### config.mk
export PLATFORM = asap7
export DESIGN_NAME = uart_tx
export DESIGN_NICKNAME = d
export VERILOG_FILES = /design/src/rtl/uart_tx.sv
export SDC_FILE = /design/constraint.sdc
export NUM_CORES = 1
export LEC_CHECK = 0
export ABC_AREA = 0
export BUFFER_PORTS_ARGS = -buffer_cell BUFx2_ASAP7_75t_R
export CAP_MARGIN = 25
export CORE_ASPECT_RATIO = 1.75
export CORE_MARGIN = 0.5
export CORE_UTILIZATION = 59
export CORNER = WC
export CTS_CLUSTER_DIAMETER = 8
export DETAILED_ROUTE_END_ITERATION = 8
export PLACE_DENSITY_LB_ADDON = 0.15
export REMOVE_ABC_BUFFERS = 1
export SYNTH_ARGS = -nofsm -noshare
export SYNTH_HDL_FRONTEND = slang
export SYNTH_SLANG_ARGS = --single-unit
### constraint.sdc
# times in ps, capacitances in fF
create_clock -name clk -period 580 [get_ports clk]
set_clock_uncertainty 10 [all_clocks]
set_input_delay 29 -clock clk [delete_from_list [all_inputs] [get_ports clk]]
set_output_delay 29 -clock clk [all_outputs]
set_load 2 [all_outputs]
### src/rtl/uart_tx.sv
// UART transmitter: pops bytes from a first-word-fall-through FIFO and serialises
// them as start / 5-8 data bits LSB first / optional parity / one or two stop bits.
module uart_tx (
    input  logic        clk,
    input  logic        reset,
    input  logic [15:0] baud_divisor,
    input  logic [2:0]  data_bits,
    input  logic [1:0]  parity_mode,
    input  logic        two_stop_bits,
    input  logic        tx_enable,
    input  logic        config_valid,
    input  logic [7:0]  fifo_data,
    input  logic        fifo_empty,
    output logic        fifo_read,
    output logic        tx_out,
    output logic        tx_busy,
    output logic        tx_ready,
    output logic        tx_done
);

    typedef enum logic [2:0] {IDLE, START, DATA, PARITY, STOP} state_t;

    state_t      state, state_nx;
    logic [15:0] div_q, baud_cnt;
    logic [2:0]  last_bit, bit_cnt;
    logic [7:0]  shreg, dmask;
    logic        par_en, par_bit, stop2_q, stop_cnt, done_q;
    logic        bit_end, line;

    assign bit_end  = (baud_cnt == 16'd0);
    // Keeps only the n data bits of the word when computing parity.
    assign dmask    = 8'hFF >> (2'd3 - data_bits[1:0]);
    assign tx_ready = !reset && (state == IDLE) && tx_enable && config_valid && !data_bits[2];
    assign tx_busy  = !reset && (state != IDLE);
    assign tx_done  = !reset && done_q;
    assign tx_out   = reset | line;

    always_ff @(posedge clk) begin
        if (reset) state <= IDLE;
        else       state <= state_nx;
    end

    always_comb begin
        state_nx  = state;
        fifo_read = 1'b0;
        line      = 1'b1;
        case (state)
            IDLE: if (tx_ready && !fifo_empty) begin
                fifo_read = 1'b1;
                state_nx  = START;
            end
            START: begin
                line = 1'b0;
                if (bit_end) state_nx = DATA;
            end
            DATA: begin
                line = shreg[0];
                if (bit_end && bit_cnt == last_bit) state_nx = par_en ? PARITY : STOP;
            end
            PARITY: begin
                line = par_bit;
                if (bit_end) state_nx = STOP;
            end
            STOP: if (bit_end && stop_cnt == stop2_q) state_nx = IDLE;
            default: state_nx = IDLE;
        endcase
    end

    // Frame parameters are captured with the pop so mid-frame input changes are ignored.
    always_ff @(posedge clk) begin
        if (reset) begin
            div_q    <= '0;
            baud_cnt <= '0;
            last_bit <= '0;
            bit_cnt  <= '0;
            shreg    <= '0;
            par_en   <= 1'b0;
            par_bit  <= 1'b0;
            stop2_q  <= 1'b0;
            stop_cnt <= 1'b0;
            done_q   <= 1'b0;
        end else begin
            done_q <= (state == STOP) && (state_nx == IDLE);
            if (fifo_read) begin
                div_q    <= baud_divisor;
                baud_cnt <= baud_divisor;
                last_bit <= {1'b1, data_bits[1:0]};
                bit_cnt  <= '0;
                shreg    <= fifo_data;
                par_en   <= (parity_mode == 2'd1) || (parity_mode == 2'd2);
                par_bit  <= (^(fifo_data & dmask)) ^ (parity_mode == 2'd1);
                stop2_q  <= two_stop_bits;
                stop_cnt <= 1'b0;
            end else if (state != IDLE) begin
                baud_cnt <= bit_end ? div_q : baud_cnt - 16'd1;
                if (bit_end && state == DATA) begin
                    shreg   <= shreg >> 1;
                    bit_cnt <= bit_cnt + 3'd1;
                end
                if (bit_end && state == STOP) stop_cnt <= 1'b1;
            end
        end
    end

endmodule

### asap7_excerpts/config.mk
# Excerpt of asap7/config.mk
# The design's config.mk overrides what is set with ?=.
export DONT_USE_CELLS          = *x1p*_ASAP7* *xp*_ASAP7*
export DONT_USE_CELLS          += SDF* ICG*
export IO_PLACER_H             ?= M4
export IO_PLACER_V             ?= M5
export PLACE_DENSITY ?= 0.60
export MIN_ROUTING_LAYER       ?= M2
export MIN_CLK_ROUTING_LAYER   ?= M4
export MAX_ROUTING_LAYER       ?= M7
### asap7_excerpts/tech.lef
# Excerpt of asap7/lef/asap7_tech_1x_201209.lef
LAYER M2
  TYPE ROUTING ;
  DIRECTION HORIZONTAL ;
  WIDTH 0.018 ;
  PITCH 0.045 0.036 ;
END M2
LAYER M3
  TYPE ROUTING ;
  DIRECTION VERTICAL ;
  PITCH 0.036 ;
  WIDTH 0.018 ;
END M3
LAYER M4
  TYPE ROUTING ;
  DIRECTION HORIZONTAL ;
  PITCH 0.048 ;
  WIDTH 0.024 ;
END M4
LAYER M5
  TYPE ROUTING ;
  DIRECTION VERTICAL ;
  PITCH 0.048 ;
  WIDTH 0.024 ;
END M5
LAYER M6
  TYPE ROUTING ;
  DIRECTION HORIZONTAL ;
  PITCH 0.064 ;
  WIDTH 0.032 ;
END M6
LAYER M7
  TYPE ROUTING ;
  DIRECTION VERTICAL ;
  PITCH 0.064 ;
  WIDTH 0.032 ;
  TYPE ROUTING ;
  DIRECTION VERTICAL ;
END M7
# Excerpt of asap7/lef/asap7sc7p5t_28_R_1x_220121a.lef
SITE asap7sc7p5t
  CLASS CORE ;
  SIZE 0.054 BY 0.270 ;
END asap7sc7p5t
### asap7_excerpts/setRC.tcl
# Excerpt of asap7/setRC.tcl
# kohm/um and fF/um, for estimates until the routed wires are extracted.
set_layer_rc -layer M2 -resistance 4.62311E-02 -capacitance 1.84542E-01
set_layer_rc -layer M3 -resistance 3.63251E-02 -capacitance 1.53955E-01
set_layer_rc -layer M4 -resistance 2.03083E-02 -capacitance 1.89434E-01
set_layer_rc -layer M5 -resistance 1.93005E-02 -capacitance 1.71593E-01
set_layer_rc -layer M6 -resistance 1.18619E-02 -capacitance 1.76146E-01
set_layer_rc -layer M7 -resistance 1.25311E-02 -capacitance 1.47030E-01
set_wire_rc -signal -resistance 3.23151E-02 -capacitance 1.73323E-01
set_wire_rc -clock -resistance 5.13971E-02 -capacitance 1.44549E-01
### asap7_excerpts/cells.lib
/* Excerpt of the cell library that the flow read, with its values unchanged. Cells: for some kinds
   of gate, the type with the most instances after synthesis of run 1. Some cells of the worst setup
   path after layout of run 1 are included. Some of that path's arcs have their delay table, in
   full. All files have the units and conditions of the first. Everything else is left out. */
/* asap7/lib/NLDM/asap7sc7p5t_INVBUF_RVT_SS_nldm_220122.lib.gz */
library (asap7sc7p5t_INVBUF_RVT_SS_nldm_211120) {
  delay_model : table_lookup;
  capacitive_load_unit (1,ff);
  leakage_power_unit : "1pW";
  time_unit : "1ps";
  voltage_unit : "1V";
  nom_temperature : 100;
  nom_voltage : 0.63;
  operating_conditions (PVT_0P63V_100C) {
    process : 1;
    temperature : 100;
    voltage : 0.63;
  }
  lu_table_template (delay_template_7x7_x1) {
    variable_1 : input_net_transition;
    variable_2 : total_output_net_capacitance;
  }
  cell (BUFx2_ASAP7_75t_R) {
    area : 0.0729;
    leakage_power () {
      value : 1885.9;
    }
    pin (Y) {
      direction : output;
      function : "A";
      timing () {
        related_pin : "A";
        timing_sense : positive_unate;
        timing_type : combinational;
        cell_fall (delay_template_7x7_x1) {
          index_1 ("5, 10, 20, 40, 80, 160, 320");
          index_2 ("1.44, 2.88, 5.76, 11.52, 23.04, 46.08, 92.16");
          values ( \
            "27.6902, 32.3373, 40.2369, 54.6986, 82.7959, 138.678, 250.223", \
            "29.3422, 33.9744, 41.8852, 56.3616, 84.4575, 140.361, 251.908", \
            "32.9584, 37.607, 45.5072, 60.0092, 88.1342, 144.035, 255.588", \
            "39.9892, 44.6455, 52.5143, 66.8659, 94.9252, 150.788, 262.339", \
            "51.0861, 56.051, 64.2226, 78.8034, 106.827, 162.144, 273.686", \
            "65.5947, 71.0918, 79.6918, 94.6481, 122.853, 178.479, 288.892", \
            "84.2326, 90.3932, 99.7744, 115.247, 143.56, 199.475, 310.949" \
          );
        }
      }
    }
    pin (A) {
      direction : input;
      capacitance : 0.5065;
    }
  }
  cell (INVx1_ASAP7_75t_R) {
    area : 0.04374;
    pin (Y) {
      direction : output;
      function : "!A";
      timing () {
        related_pin : "A";
        timing_sense : negative_unate;
        timing_type : combinational;
        cell_fall (delay_template_7x7_x1) {
          index_1 ("5, 10, 20, 40, 80, 160, 320");
          index_2 ("0.72, 1.44, 2.88, 5.76, 11.52, 23.04, 46.08");
          values ( \
            "8.10077, 11.6397, 18.61, 32.5206, 60.4052, 116.053, 227.272", \
            "10.0385, 13.475, 20.5114, 34.4091, 62.2385, 117.783, 229.035", \
            "13.3213, 17.2632, 24.2587, 38.2193, 66.037, 121.527, 232.688", \
            "17.9629, 23.5335, 31.9242, 45.8725, 73.6283, 129.002, 240.03", \
            "24.2246, 32.2549, 44.0278, 61.344, 89.3587, 144.255, 254.776", \
            "32.7812, 43.8698, 60.0924, 84.6722, 119.795, 176.055, 286.655", \
            "43.8774, 59.4999, 82.2933, 116.631, 166.354, 236.966, 349.355" \
          );
        }
      }
    }
    pin (A) {
      direction : input;
      capacitance : 0.578766;
    }
  }
}
/* asap7/lib/NLDM/asap7sc7p5t_OA_RVT_SS_nldm_211120.lib.gz */
library (asap7sc7p5t_OA_RVT_SS_nldm_211120) {
  cell (OA211x2_ASAP7_75t_R) {
    area : 0.11664;
    leakage_power () {
      value : 2244.72;
    }
    pin (Y) {
      direction : output;
      function : "(A1 * B * C) + (A2 * B * C)";
    }
    pin (A1) {
      direction : input;
      capacitance : 0.452518;
    }
    pin (A2) {
      direction : input;
      capacitance : 0.481403;
    }
    pin (B) {
      direction : input;
      capacitance : 0.364942;
    }
    pin (C) {
      direction : input;
      capacitance : 0.375156;
    }
  }
}
/* asap7/lib/NLDM/asap7sc7p5t_SEQ_RVT_SS_nldm_220123.lib */
library (asap7sc7p5t_SEQ_RVT_SS_nldm_220123) {
  cell (DFFHQNx1_ASAP7_75t_R) {
    area : 0.2916;
    leakage_power () {
      value : 3148.24;
    }
    pin (QN) {
      direction : output;
      function : "IQN";
    }
    pin (CLK) {
      direction : input;
      capacitance : 0.446638;
    }
    pin (D) {
      direction : input;
      capacitance : 0.524726;
    }
    ff (IQN,IQNN) {
      clocked_on : "CLK";
      next_state : "!D";
    }
  }
}
==> Yosys cells after proc, flatten, opt, wreduce, memory -nomap -nowiden <==
Cells that the tools add are included.
{ "totals": {"romBits": 0, "memories": 0, "elab_cells": 69, "reg_bits": 54, "mem_bits_rw": 0, "latch_bits": 0} }
{ "op_classes": {"magnitude_cmp": 0, "bitwise_logic": 3, "n_mux": 16, "n_div": 0, "n_shift": 1, "multipliers": 0, "n_addsub": 3, "n_eq_ne": 8, "reduce_logical": 27} }
{ "ops": {"columns": ["op", "n"], "rows": [
  ["$mux W16", 3],
  ["$mux W8", 3],
  ["$mux W3", 6],
  ["$logic_not A16 Y1", 1],
  ["$sub A16 B1 Y16 const B", 1],
  ["$pmux W3 S5", 1],
  ["$logic_and A1 B1 Y1", 12],
  ["$and A8 B8 Y8", 1],
  ["$reduce_xor A8 Y1", 1],
  ["$shr A8 B2 Y8 const A", 1],
  ["$eq A3 B2 Y1 const B", 2],
  ["$logic_not A3 Y1", 2],
  ["$reduce_and A2 Y1", 3],
  ["$reduce_bool A2 Y1", 2],
  ["$add A3 B1 Y3 const B", 1],
  ["$eq A3 B1 Y1 const B", 1],
  ["$eq A3 B3 Y1", 1],
  ["$eq A3 B3 Y1 const B", 1],
  ["$logic_not A1 Y1", 3],
  ["$pmux W1 S3", 1],
  ["$reduce_bool A3 Y1", 1],
  ["$eq A2 B1 Y1 const B", 1],
  ["$eq A2 B2 Y1 const B", 1],
  ["$mux W1", 2],
  ["other kinds (6)", 6]
]} }

==> Depth between registers and ports, before layout <==
Gate-level depths: netlist of run 1.
{ "depth": {"word_depth": 10, "depth_mapped": 9, "mapped_depth_nobuf": 6} }

==> Worst setup path before layout of run 1 <==
No wires, ideal clock.
{ "synth_timing": {"path_kind": "register to register", "start": "reg baud_cnt[3]", "end": "reg baud_cnt[10]", "slack_ps": 131.8, "stages_incl_launch_ff": 7, "n_path_buf": 1, "setup_time_ps": 7.9, "synth_period_minus_slack_ps": 448.2, "arrival_ps": 430.3, "cell_sequence": "DFFHQNx1 -> AND5x2 -> AND5x1 -> XNOR2x2 -> OA211x2 -> OA211x2 -> BUFx6f"} }
{ "synth_via": {"elab_chain_len": 4} }
{ "synth_rtl": {"columns": ["item", "line", "source"], "rows": [
  ["start, declared", "24", "logic [15:0] div_q, baud_cnt;"],
  ["start signal, assigned", "86", "baud_cnt <= baud_divisor;"],
  ["start signal, assigned", "95", "baud_cnt <= bit_end ? div_q : baud_cnt - 16'd1;"],
  ["$sub A16 B1 Y16 or $logic_not A16 Y1 (tied branches)", "95, 30", null],
  ["$mux W16 (*)", "95", null],
  ["$mux W16 (*)", "94", "end else if (state != IDLE) begin"],
  ["$mux W16 (*)", "84", "if (fifo_read) begin"]
]} }
Every way passes the cells marked *; elsewhere a longest branch is shown, timed or not. The select of a mux whose other input is x is not followed.
A chain may end at the register's enable or synchronous reset.

==> Worst setup path in the final report of run 1 <==
{ "layout_timing": {"start": "reg state[1]", "end": "out tx_busy"} }
{ "layout_via": {"elab_chain_len": 2} }
{ "layout_rtl": {"columns": ["item", "line", "source"], "rows": [
  ["start, declared", "23", "state_t state, state_nx;"],
  ["start signal, assigned", "40", "else state <= state_nx;"],
  ["$reduce_bool A3 Y1", "34", "assign tx_busy = !reset && (state != IDLE);"],
  ["$logic_and A1 B1 Y1", "34", null],
  ["end, declared", "16", "output logic tx_busy,"]
]} }
No other way between the ends.

==> The excerpt's cells in the synthesized netlist of run 1 <==
{ "synth_cells_by_type": {"columns": ["cell_type", "n", "area_um2"], "rows": [
  ["DFFHQNx1", 54, 15.746],
  ["OA211x2", 38, 4.432],
  ["BUFx2", 37, 2.697],
  ["INVx1", 20, 0.875],
  ["types not in the excerpt (31)", 215, 24.159],
  ["total", 364, 47.910]
]} }

==> Slew, load and delay along the final worst setup path of run 1 <==
Extracted parasitics: loads include the wires, and delays are computed at the effective capacitance, not at the whole load.
{ "layout_path_start": {"path_kind": "register to output", "launch_clock_arrival_ps": 84.0} }
{ "layout_path_arcs": {"columns": ["cell_type", "arc", "edges", "input_wire_delay_ps", "input_transition_ps", "fanout", "load_cap_fF", "cell_delay_ps", "out_arrival_ps"], "rows": [
  ["DFFHQNx1", "CLK->QN", "rise->rise", 0.0, 43.1, 5, 3.71, 108.1, 192.2],
  ["INVx1", "A->Y", "rise->fall", 0.2, 71.4, 5, 3.20, 43.2, 235.6],
  ["OR3x1", "B->Y", "fall->fall", 0.2, 48.6, 7, 5.98, 82.4, 318.3],
  ["BUFx2", "A->Y", "fall->fall", 0.4, 72.9, 6, 6.27, 62.9, 381.6],
  ["AND2x2", "B->Y", "fall->fall", 1.2, 41.4, 1, 0.55, 38.4, 421.3],
  ["BUFx2", "A->Y", "fall->fall", 0.0, 16.5, 1, 2.16, 33.9, 455.2]
]} }
{ "layout_path_end": {"arrival_ps": 455.5, "required_ps": 541.0, "slack_ps": 85.5} }

==> results.toml, run 1 <==
[floorplan]
initial_core_util = 0.611
io-pin-count = 40
die_w_microns = 7.81
die_h_microns = 12.9
die-area_sq_um = 101
core_area_sq_um = 78.4
row_count = 43

[final_layout]
diodes = 0
final_layout_size_suffix_gt1_frac = 0.461
fillers = 443
nets = 427
area.growth.synth_to_final_pct = 8.22

[clocking]
cts_bufs_inserted = 5
clock_pin_slew_reported_for_the_worst_setup_and_hold_paths_after_clock_tree_synthesis_ps = 44
cts.root.buffer_cell = "BUFx4"
cts.htree.levels = 2
tritoncts = "built"
clkSinkCount = 54
insertion_delay_ps = 85
clk_path_buf_depth = 2
post_cts.repair.setup_buffers = 0

[global_routing]
gr-usage-m2 = 0.218
groute.usage.overall = 0.113
grt_most_used_layer = "M3"
vias_in_the_first_global_route = 3262
grt_overflow = 0
grt_pass1_wl_microns = 1420
grt_util_m4 = 0.0192
grt_start_max_net_pins = 48
m3_usage = 0.269

[detailed_routing]
routed-via-count = 3249
dr.first_iter.drc_count = 81
drt_drc_violations_left = 0
ant_nets = 0
postRouteWirelength_microns = 871
wl_per_cell_microns = 1.82
drt-vias-per-instance = 6.78
drt-pass1-iter-count = 4

[sta]
unrepaired_setup_endpoints_after_global_routing = "no"
setup_violations = 0
fmaxAchievable_mhz = 2020
period_share = 0.853
drv_slew = 0
max-slew-margin-rel = 0.346
hold_violations = 0
layout_min_cycle_time_ps = 494
final.setup.tns_ps = 0
tightest_slew_ps = 209

[worst_hold_path]
hold_path.class = "primary input to register"
hold_start = "baud_divisor[1]"

[synth]
ys_async_rst_share = 0
yosys_register_bits = 54
synthFlopType = "DFFHQNx1"
seq_area_frac_synth = 0.329
synthesis.yosys.warnings = 1
synth_top_cell_area_share = 0.329
syn-mean-instance-area_sq_um = 0.132
synthDominantAreaCellType = "DFFHQNx1"
syn-instance-count = 364
netlist_area_sq_um = 47.9
ys_types = 35
ys_top_cells_by_area = "DFFHQNx1, OA211x2, NAND2x1, BUFx2, XNOR2x2"

[worst_setup_path]
worst_setup_path_startpoint = "state[1]$_SDFF_PP0_"
arrival_ps = 455
worst_setup_path_end_kind = "primary output"
path_max_fanout = 7
timing.critical_path.required_ps = 541
critical_path_class = "register to primary output"
crit_path_start_kind = "register"
worst_r2r_startpoint = "baud_cnt[0]$_SDFFE_PP0P_"

[placed_design]
detailedPlacementHpwl_microns = 596
gpl.final_weighted_congestion = 0.542
numPortBuffers = 39

[power]
vdd.ir_drop.worst_v = 0.00139
p_total_mw = 0.202
leakage_nw = 649
cellPowerDensity_nw_per_um2 = 3900

[outcome]
run_status = "completed"

[run]
maxCapViolCount = 0
## registers in the layout, summed over array words and instances, names as in the netlist
signal	count
stop2_q	1
div_q	16
done_q	1
baud_cnt	16
bit_cnt	3
state	3
stop_cnt	1
par_bit	1
last_bit	3
shreg	8
par_en	1
## layout by cell type (no fill, tap or decap), types with 6 or more instances in the layout
cell	count
DFFHQNx1	54
OA21x2	11
XOR2x2	6
AOI21x1	19
XNOR2x2	14
INVx1	20
AO21x1	21
OR3x1	6
OA211x2	38
AND2x2	10
BUFx2	77
AO221x1	7
AND3x1	21
NAND2x1	35
## cells by family (layout without fill, tap and decap cells)
family,after synthesis,in the layout,synth area share
AO/OA/AOI/OAI,108,108,0.259
XOR/XNOR,20,20,0.0670
AND/OR/NAND/NOR,104,104,0.222
flip-flops,54,54,0.329
buffers and inverters,78,107,0.124
## layer usage
layer / vias up / wire (microns)
M6: 0 / 0
M5: 0 / 20
M4: 27 / 40
M7: - / 0
M2: 1774 / 305
M3: 136 / 505
M1: 1312 / -
## Yosys cell counts, types with 5 or more instances
library cell   n
NAND2x1       35
NOR2x1         5
BUFx2         37
AO221x1        7
BUFx6f        10
BUFx3          9
AND3x1        21
OR3x1          6
AO21x1        21
OA211x2       38
OA21x2        11
AND2x2        10
AOI211x1       5
XOR2x2         6
XNOR2x2       14
AOI21x1       19
INVx1         20
DFFHQNx1      54
## report_power, final
| group | internal, mW | switching, mW | total [mW] |
|---|---|---|---|
| registers | 0.0906 | 0.00337 | 0.0942 |
| logic | 0.0354 | 0.0300 | 0.0659 |
| clock network | 0.0155 | 0.0266 | 0.0421 |
| total | 0.141 | 0.0599 | 0.202 |
## area by class of cell
class / instances / area (sq um) / area share
Multi-Input combinational cell: 232 / 26.2 / 0.506
Clock inverter: 1 / 0.0729 / 0.00141
Tap cell: 86 / 2.51 / 0.0484
Clock buffer: 7 / 0.656 / 0.0127
Inverter: 22 / 1.01 / 0.0194
Sequential cell: 54 / 15.7 / 0.304
Timing Repair Buffer: 77 / 5.64 / 0.109
## what timing repair did
item                      4_1_cts  5_1_grt
hold buffers                   31        1
hold endpoints to repair       30        1
resized for setup               0        0
## path summary, 6_finish.rpt
| path | endpoint | slack (ps) | cells past startpoint |
|---|---|---|---|
| setup / recovery | tx_busy | 86 | 5 |
| hold / removal | div_q[1]$_SDFFE_PP0P_ | 5 | 3 |
| setup reg to reg | baud_cnt[6]$_SDFFE_PP0P_ | 90 | 5 |
| hold reg to reg | last_bit[2]$_SDFFE_PP0P_ | 75 | 1 |
## critical path, stage by stage, from the launching register on
cell	delay [ps]
DFFHQNx1	108
INVx1	43
OR3x1	82
BUFx2	63
AND2x2	38
BUFx2	34
## metrics by stage
| step | setup slack (ps) | hold WS, ps | util | std cells | cell area [sq um] |
|---|---|---|---|---|---|
| after global placement | 106 | 58.2 | 0.623 | 439 | 48.8 |
| after global routing | 65.7 | 0.520 | 0.662 | 479 | 51.8 |
| after detailed placement | 103 | 58.4 | 0.623 | 439 | 48.8 |
| after floorplan | 15.3 | 10.3 | - | 308 | 43.0 |
| final | 85.5 | 5.18 | 0.662 | 479 | 51.8 |
| after CTS | 85.8 | 2.37 | 0.661 | 478 | 51.8 |
Power figures use the tool's default switching activity.
==> run 2, diff against run 1 <==
- CORE_ASPECT_RATIO: 1.75 -> 1.1
==> results.toml, run 2 (synthesis gave the netlist of run 1 again) <==
[final_layout]
seqCellArea_sq_um = 15.7
final_layout_size_suffix_gt1_frac = 0.483
regs_by_ff_count = "baud_cnt: 16 flops, div_q: 16 flops, shreg: 8 flops"
fillers = 409
most-common-layout-cells = "BUFx2, DFFHQNx1, OA211x2, NAND2x1"
diodes = 0
final_common_cell = "BUFx2"
multi_input_area_sq_um = 26.2
area.growth.synth_to_final_pct = 9.46
nets = 445

[worst_setup_path]
crit_path_start_kind = "register"
worst_setup_path_end_kind = "primary output"
critPathBufInv = 2
reg2reg_slack_ps = 85
timing.critical_path.required_ps = 541
worst_r2r_startpoint = "baud_cnt[1]$_SDFFE_PP0P_"
worstPathCellList = "AND3x1 > NAND2x2 > INVx2 > BUFx2"
path_max_fanout = 32
r2r_cells = 5
critical_path_class = "register to primary output"
critical_path.reg2reg.endpoint = "state[0]$_SDFF_PP0_"
slowest_delay_ps = 122
category_of_cells_accounting_for_the_largest_share_of_critical_path_delay = "buffers and inverters"
arrival_ps = 466
cp_slowest_cell = "DFFHQNx1"

[placed_design]
gpl.final_weighted_congestion = 0.529
numPortBuffers = 39
detailedPlacementHpwl_microns = 540
dp_worst_setup_slack_ps = 102

[global_routing]
m3_usage = 0.213
vias_in_the_first_global_route = 3179
grt_util_m4 = 0.0201
grt_overflow = 0
grt_pass1_wl_microns = 1360
grt_most_used_layer = "M2"
grt_start_max_net_pins = 48
groute.usage.overall = 0.105
gr-usage-m2 = 0.253

[clocking]
clock_pin_slew_reported_for_the_worst_setup_and_hold_paths_after_clock_tree_synthesis_ps = 75
cts.root.buffer_cell = "BUFx2"
insertion_delay_ps = 88
clkSinkCount = 54
clk_path_buf_depth = 2
tritoncts = "built"
cts_bufs_inserted = 5
cts.htree.levels = 2

[sta]
hold_violations = 0
final.setup.tns_ps = 0
max-slew-margin-rel = 0.361
tightest_slew_ps = 204
drv_slew = 0
timing.hold.ws_ps = 3.97
unrepaired_setup_endpoints_after_global_routing = "no"
finalWorstSetupSlack_ps = 74.7
setup_violations = 0
fmaxAchievable_mhz = 1980
period_share = 0.871
layout_min_cycle_time_ps = 505

[worst_hold_path]
hold_path.class = "primary input to register"
holdPathStages = 4
endpoint_worst_hold = "shreg[5]$_SDFFE_PP0P_"
hold_start = "fifo_data[5]"

[detailed_routing]
routed-via-count = 3307
dr.first_iter.drc_count = 68
drt_drc_violations_left = 0
drt-pass1-iter-count = 4
postRouteWirelength_microns = 823
drt-vias-per-instance = 6.92
wl_per_cell_microns = 1.72
ant_nets = 0

[power]
cellPowerDensity_nw_per_um2 = 3770
leakage_nw = 663
vdd.ir_drop.worst_v = 0.00122

[floorplan]
die_w_microns = 9.59
row_count = 34
die_h_microns = 10.5
initial_core_util = 0.612
core_area_sq_um = 78.3
io-pin-count = 40
die-area_sq_um = 100

[run]
maxCapViolCount = 0

[outcome]
run_status = "completed"
## run 2: changes by cell type in the layout (fill, tap and decap cells not counted), sizes merged
cell	previous run	this run
BUF	84	101
## run 2: layer usage
layer / wire (microns) / vias up
M7: 0 / -
M6: 0 / 0
M5: 19 / 0
M4: 57 / 19
M3: 413 / 143
M2: 332 / 1798
M1: - / 1347
## run 2: worst max path at each step
stage                          endpoint  depth (start not counted)  slack, ps                startpoint
2_1_floorplan     shreg[0]$_SDFFE_PP0P_                          5         15       state[2]$_SDFF_PP0_
4_1_cts                         tx_busy                          5         75       state[1]$_SDFF_PP0_
6_report                      fifo_read                          4         75       state[2]$_SDFF_PP0_
3_3_place_gp   baud_cnt[0]$_SDFFE_PP0P_                          5        108  baud_cnt[0]$_SDFFE_PP0P_
3_5_place_dp        state[0]$_SDFF_PP0_                          5        102  baud_cnt[1]$_SDFFE_PP0P_
5_1_grt                         tx_busy                          5         53       state[1]$_SDFF_PP0_
## run 2: repair_timing
| action | CTS | global route |
|---|---|---|
| resized for setup | 0 | 0 |
| hold buffers | 46 | 2 |
| hold endpoints to repair | 37 | 2 |
| setup buffers | 0 | 0 |
## run 2: layout make-up
cell class	count	share of cell area
Sequential cell	54	0.300
Inverter	22	0.0192
Timing Repair Buffer	95	0.132
Clock inverter	1	0.00139
Tap cell	68	0.0378
Clock buffer	6	0.00917
Multi-Input combinational cell	232	0.500
## run 2: through the flow
step | instance area [sq um] | instances | utilization | power [mW]
after floorplan | 43.0 | 308 | - | 0.150
after global placement | 48.4 | 423 | 0.618 | 0.160
final | 52.4 | 478 | 0.670 | 0.198
after global routing | 52.4 | 478 | 0.670 | 0.204
after detailed placement | 48.4 | 423 | 0.618 | 0.160
after CTS | 52.3 | 476 | 0.668 | 0.198
## run 2: power breakdown
part	total (mW)	leakage (nW)	switching [mW]	internal [mW]
sequential	0.0941	138	0.00315	0.0908
clock	0.0364	7.66	0.0263	0.0101
combinational	0.0670	518	0.0300	0.0365
total	0.198	663	0.0595	0.137
## run 2: tightest hold or removal path: stages
cell	delay [ps]
BUFx2	23
BUFx2	28
AND3x1	21
OA21x2	34
==> run 3, diff against run 2 <==
- CAP_MARGIN: 25 -> 0
- CELL_PAD_IN_SITES_DETAIL_PLACEMENT: not set -> 0
- CELL_PAD_IN_SITES_GLOBAL_PLACEMENT: not set -> 1
- CORE_UTILIZATION: 59 -> 47
- RECOVER_POWER: not set -> 50
==> results.toml, run 3 (synthesis gave the netlist of run 1 again) <==
[final_layout]
final_layout_size_suffix_gt1_frac = 0.489
diodes = 0
most-common-layout-cells = "BUFx2, DFFHQNx1, OA211x2, NAND2x1"
final_common_cell = "BUFx2"
regs_by_ff_count = "baud_cnt: 16 flops, div_q: 16 flops, shreg: 8 flops"
nets = 452
finish.utilization = 0.529
area.growth.synth_to_final_pct = 11.2

[clocking]
cts_bufs_inserted = 5
holdBufCountCts = 51
post_cts.resized_instances = 0
tritoncts = "built"
post_cts.repair.setup_buffers = 0
clk_path_buf_depth = 2
cts.root.buffer_cell = "BUFx2"
clkSinkCount = 54
insertion_delay_ps = 91
clock_pin_slew_reported_for_the_worst_setup_and_hold_paths_after_clock_tree_synthesis_ps = 76
cts.htree.levels = 2

[detailed_routing]
drt-pass1-iter-count = 2
wl_per_cell_microns = 1.78
drt_drc_violations_left = 0
routed-via-count = 3354
ant_nets = 0
dr.first_iter.drc_count = 47
drt-vias-per-instance = 6.78
postRouteWirelength_microns = 883

[worst_setup_path]
r2r_cells = 5
worst_setup_path_startpoint = "baud_cnt[0]$_SDFFE_PP0P_"
reg2reg_slack_ps = 57
worst_setup_path_end_kind = "register"
timing.critical_path.required_ps = 662
critPathCapture = "baud_cnt[10]$_SDFFE_PP0P_"
worst_r2r_startpoint = "baud_cnt[0]$_SDFFE_PP0P_"
path_max_fanout = 10
arrival_ps = 606
critical_path_class = "register to register"
critical_path.reg2reg.endpoint = "baud_cnt[10]$_SDFFE_PP0P_"
crit_path_start_kind = "register"

[power]
power_frac_seq = 0.453
leakage_nw = 673
cellInternalPower_mw = 0.146
p_total_mw = 0.208
switching_power_mw = 0.0610
cellPowerDensity_nw_per_um2 = 3900
vdd.ir_drop.worst_v = 0.00157
power.switching_fraction = 0.294
power_frac_comb = 0.327
power.clock.fraction = 0.220

[sta]
final.setup.tns_ps = 0
max-slew-margin-rel = 0.0993
unrepaired_setup_endpoints_after_global_routing = "no"
timing.hold.ws_ps = 4.92
period_share = 0.902
drv_slew = 0
tightest_slew_ps = 288
hold_violations = 0
layout_min_cycle_time_ps = 523
setup_violations = 0
fmaxAchievable_mhz = 1910

[placed_design]
gpl.final_weighted_congestion = 0.535
detailedPlacementHpwl_microns = 573
numPortBuffers = 39

[global_routing]
groute.usage.overall = 0.0911
vias_in_the_first_global_route = 3156
grt_overflow = 0
grt_pass1_wl_microns = 1430
grt_start_max_net_pins = 48

[floorplan]
io-pin-count = 40
die-area_sq_um = 123
die_h_microns = 11.6
row_count = 39
core_area_sq_um = 101
die_w_microns = 10.6
initial_core_util = 0.476

[outcome]
run_status = "completed"

[worst_hold_path]
hold_path.class = "primary input to register"

[run]
maxCapViolCount = 0
-- run 3: power by group through the flow --
stage / combinational [mW] / clock [mW] / sequential [mW]
after floorplan: 0.0520 / 0 / 0.0975
after global placement: 0.0630 / 0 / 0.0978
after detailed placement: 0.0632 / 0 / 0.0978
after CTS: 0.0680 / 0.0460 / 0.0942
after global routing: 0.0715 / 0.0479 / 0.0944
final: 0.0680 / 0.0457 / 0.0941
-- run 3: area by class of cell --
cell class	instances	area (sq um)
Clock buffer	7	0.773
Tap cell	78	2.27
Fill cell	521	47.4
Sequential cell	54	15.7
Inverter	22	1.01
Timing Repair Buffer	102	7.45
Multi-Input combinational cell	232	26.0
-- run 3: layer usage --
metal,wire (microns),up-vias,share of wire,track usage
M1,-,1361,-,-
M2,364,1847,0.41,0.202
M3,461,125,0.52,0.200
M4,41,21,0.046,0.0167
M5,15,0,0.017,0.0202
M6,0,0,0,0
M7,0,-,0,0
-- run 3: worst max-delay path: stages, from the launching register on --
cell and delay, ps:
DFFHQNx1 122, AND5x1 112, AND4x1 113, NAND2x2 53, OA211x2 62, OA211x2 50
-- run 3: stage by stage --
stage,worst slack [ps],area (sq um),std cells
detailed placement,98.5,48.6,432
floorplan,15.3,43.0,308
global placement,102,48.6,432
global route,39.6,53.3,495
CTS,76.6,53.1,490
finish,56.6,53.3,495
-- run 3: worst min path at each step --
| stage | start | to | cells after the start |
|---|---|---|---|
| after CTS | parity_mode[0] | par_en$_SDFFE_PP0P_ | 3 |
| after floorplan | reset | baud_cnt[15]$_SDFFE_PP0P_ | 1 |
| after global routing | baud_divisor[12] | baud_cnt[12]$_SDFFE_PP0P_ | 5 |
| after detailed placement | baud_divisor[8] | div_q[8]$_SDFFE_PP0P_ | 3 |
| final | baud_divisor[12] | baud_cnt[12]$_SDFFE_PP0P_ | 5 |
| after global placement | baud_divisor[8] | div_q[8]$_SDFFE_PP0P_ | 3 |
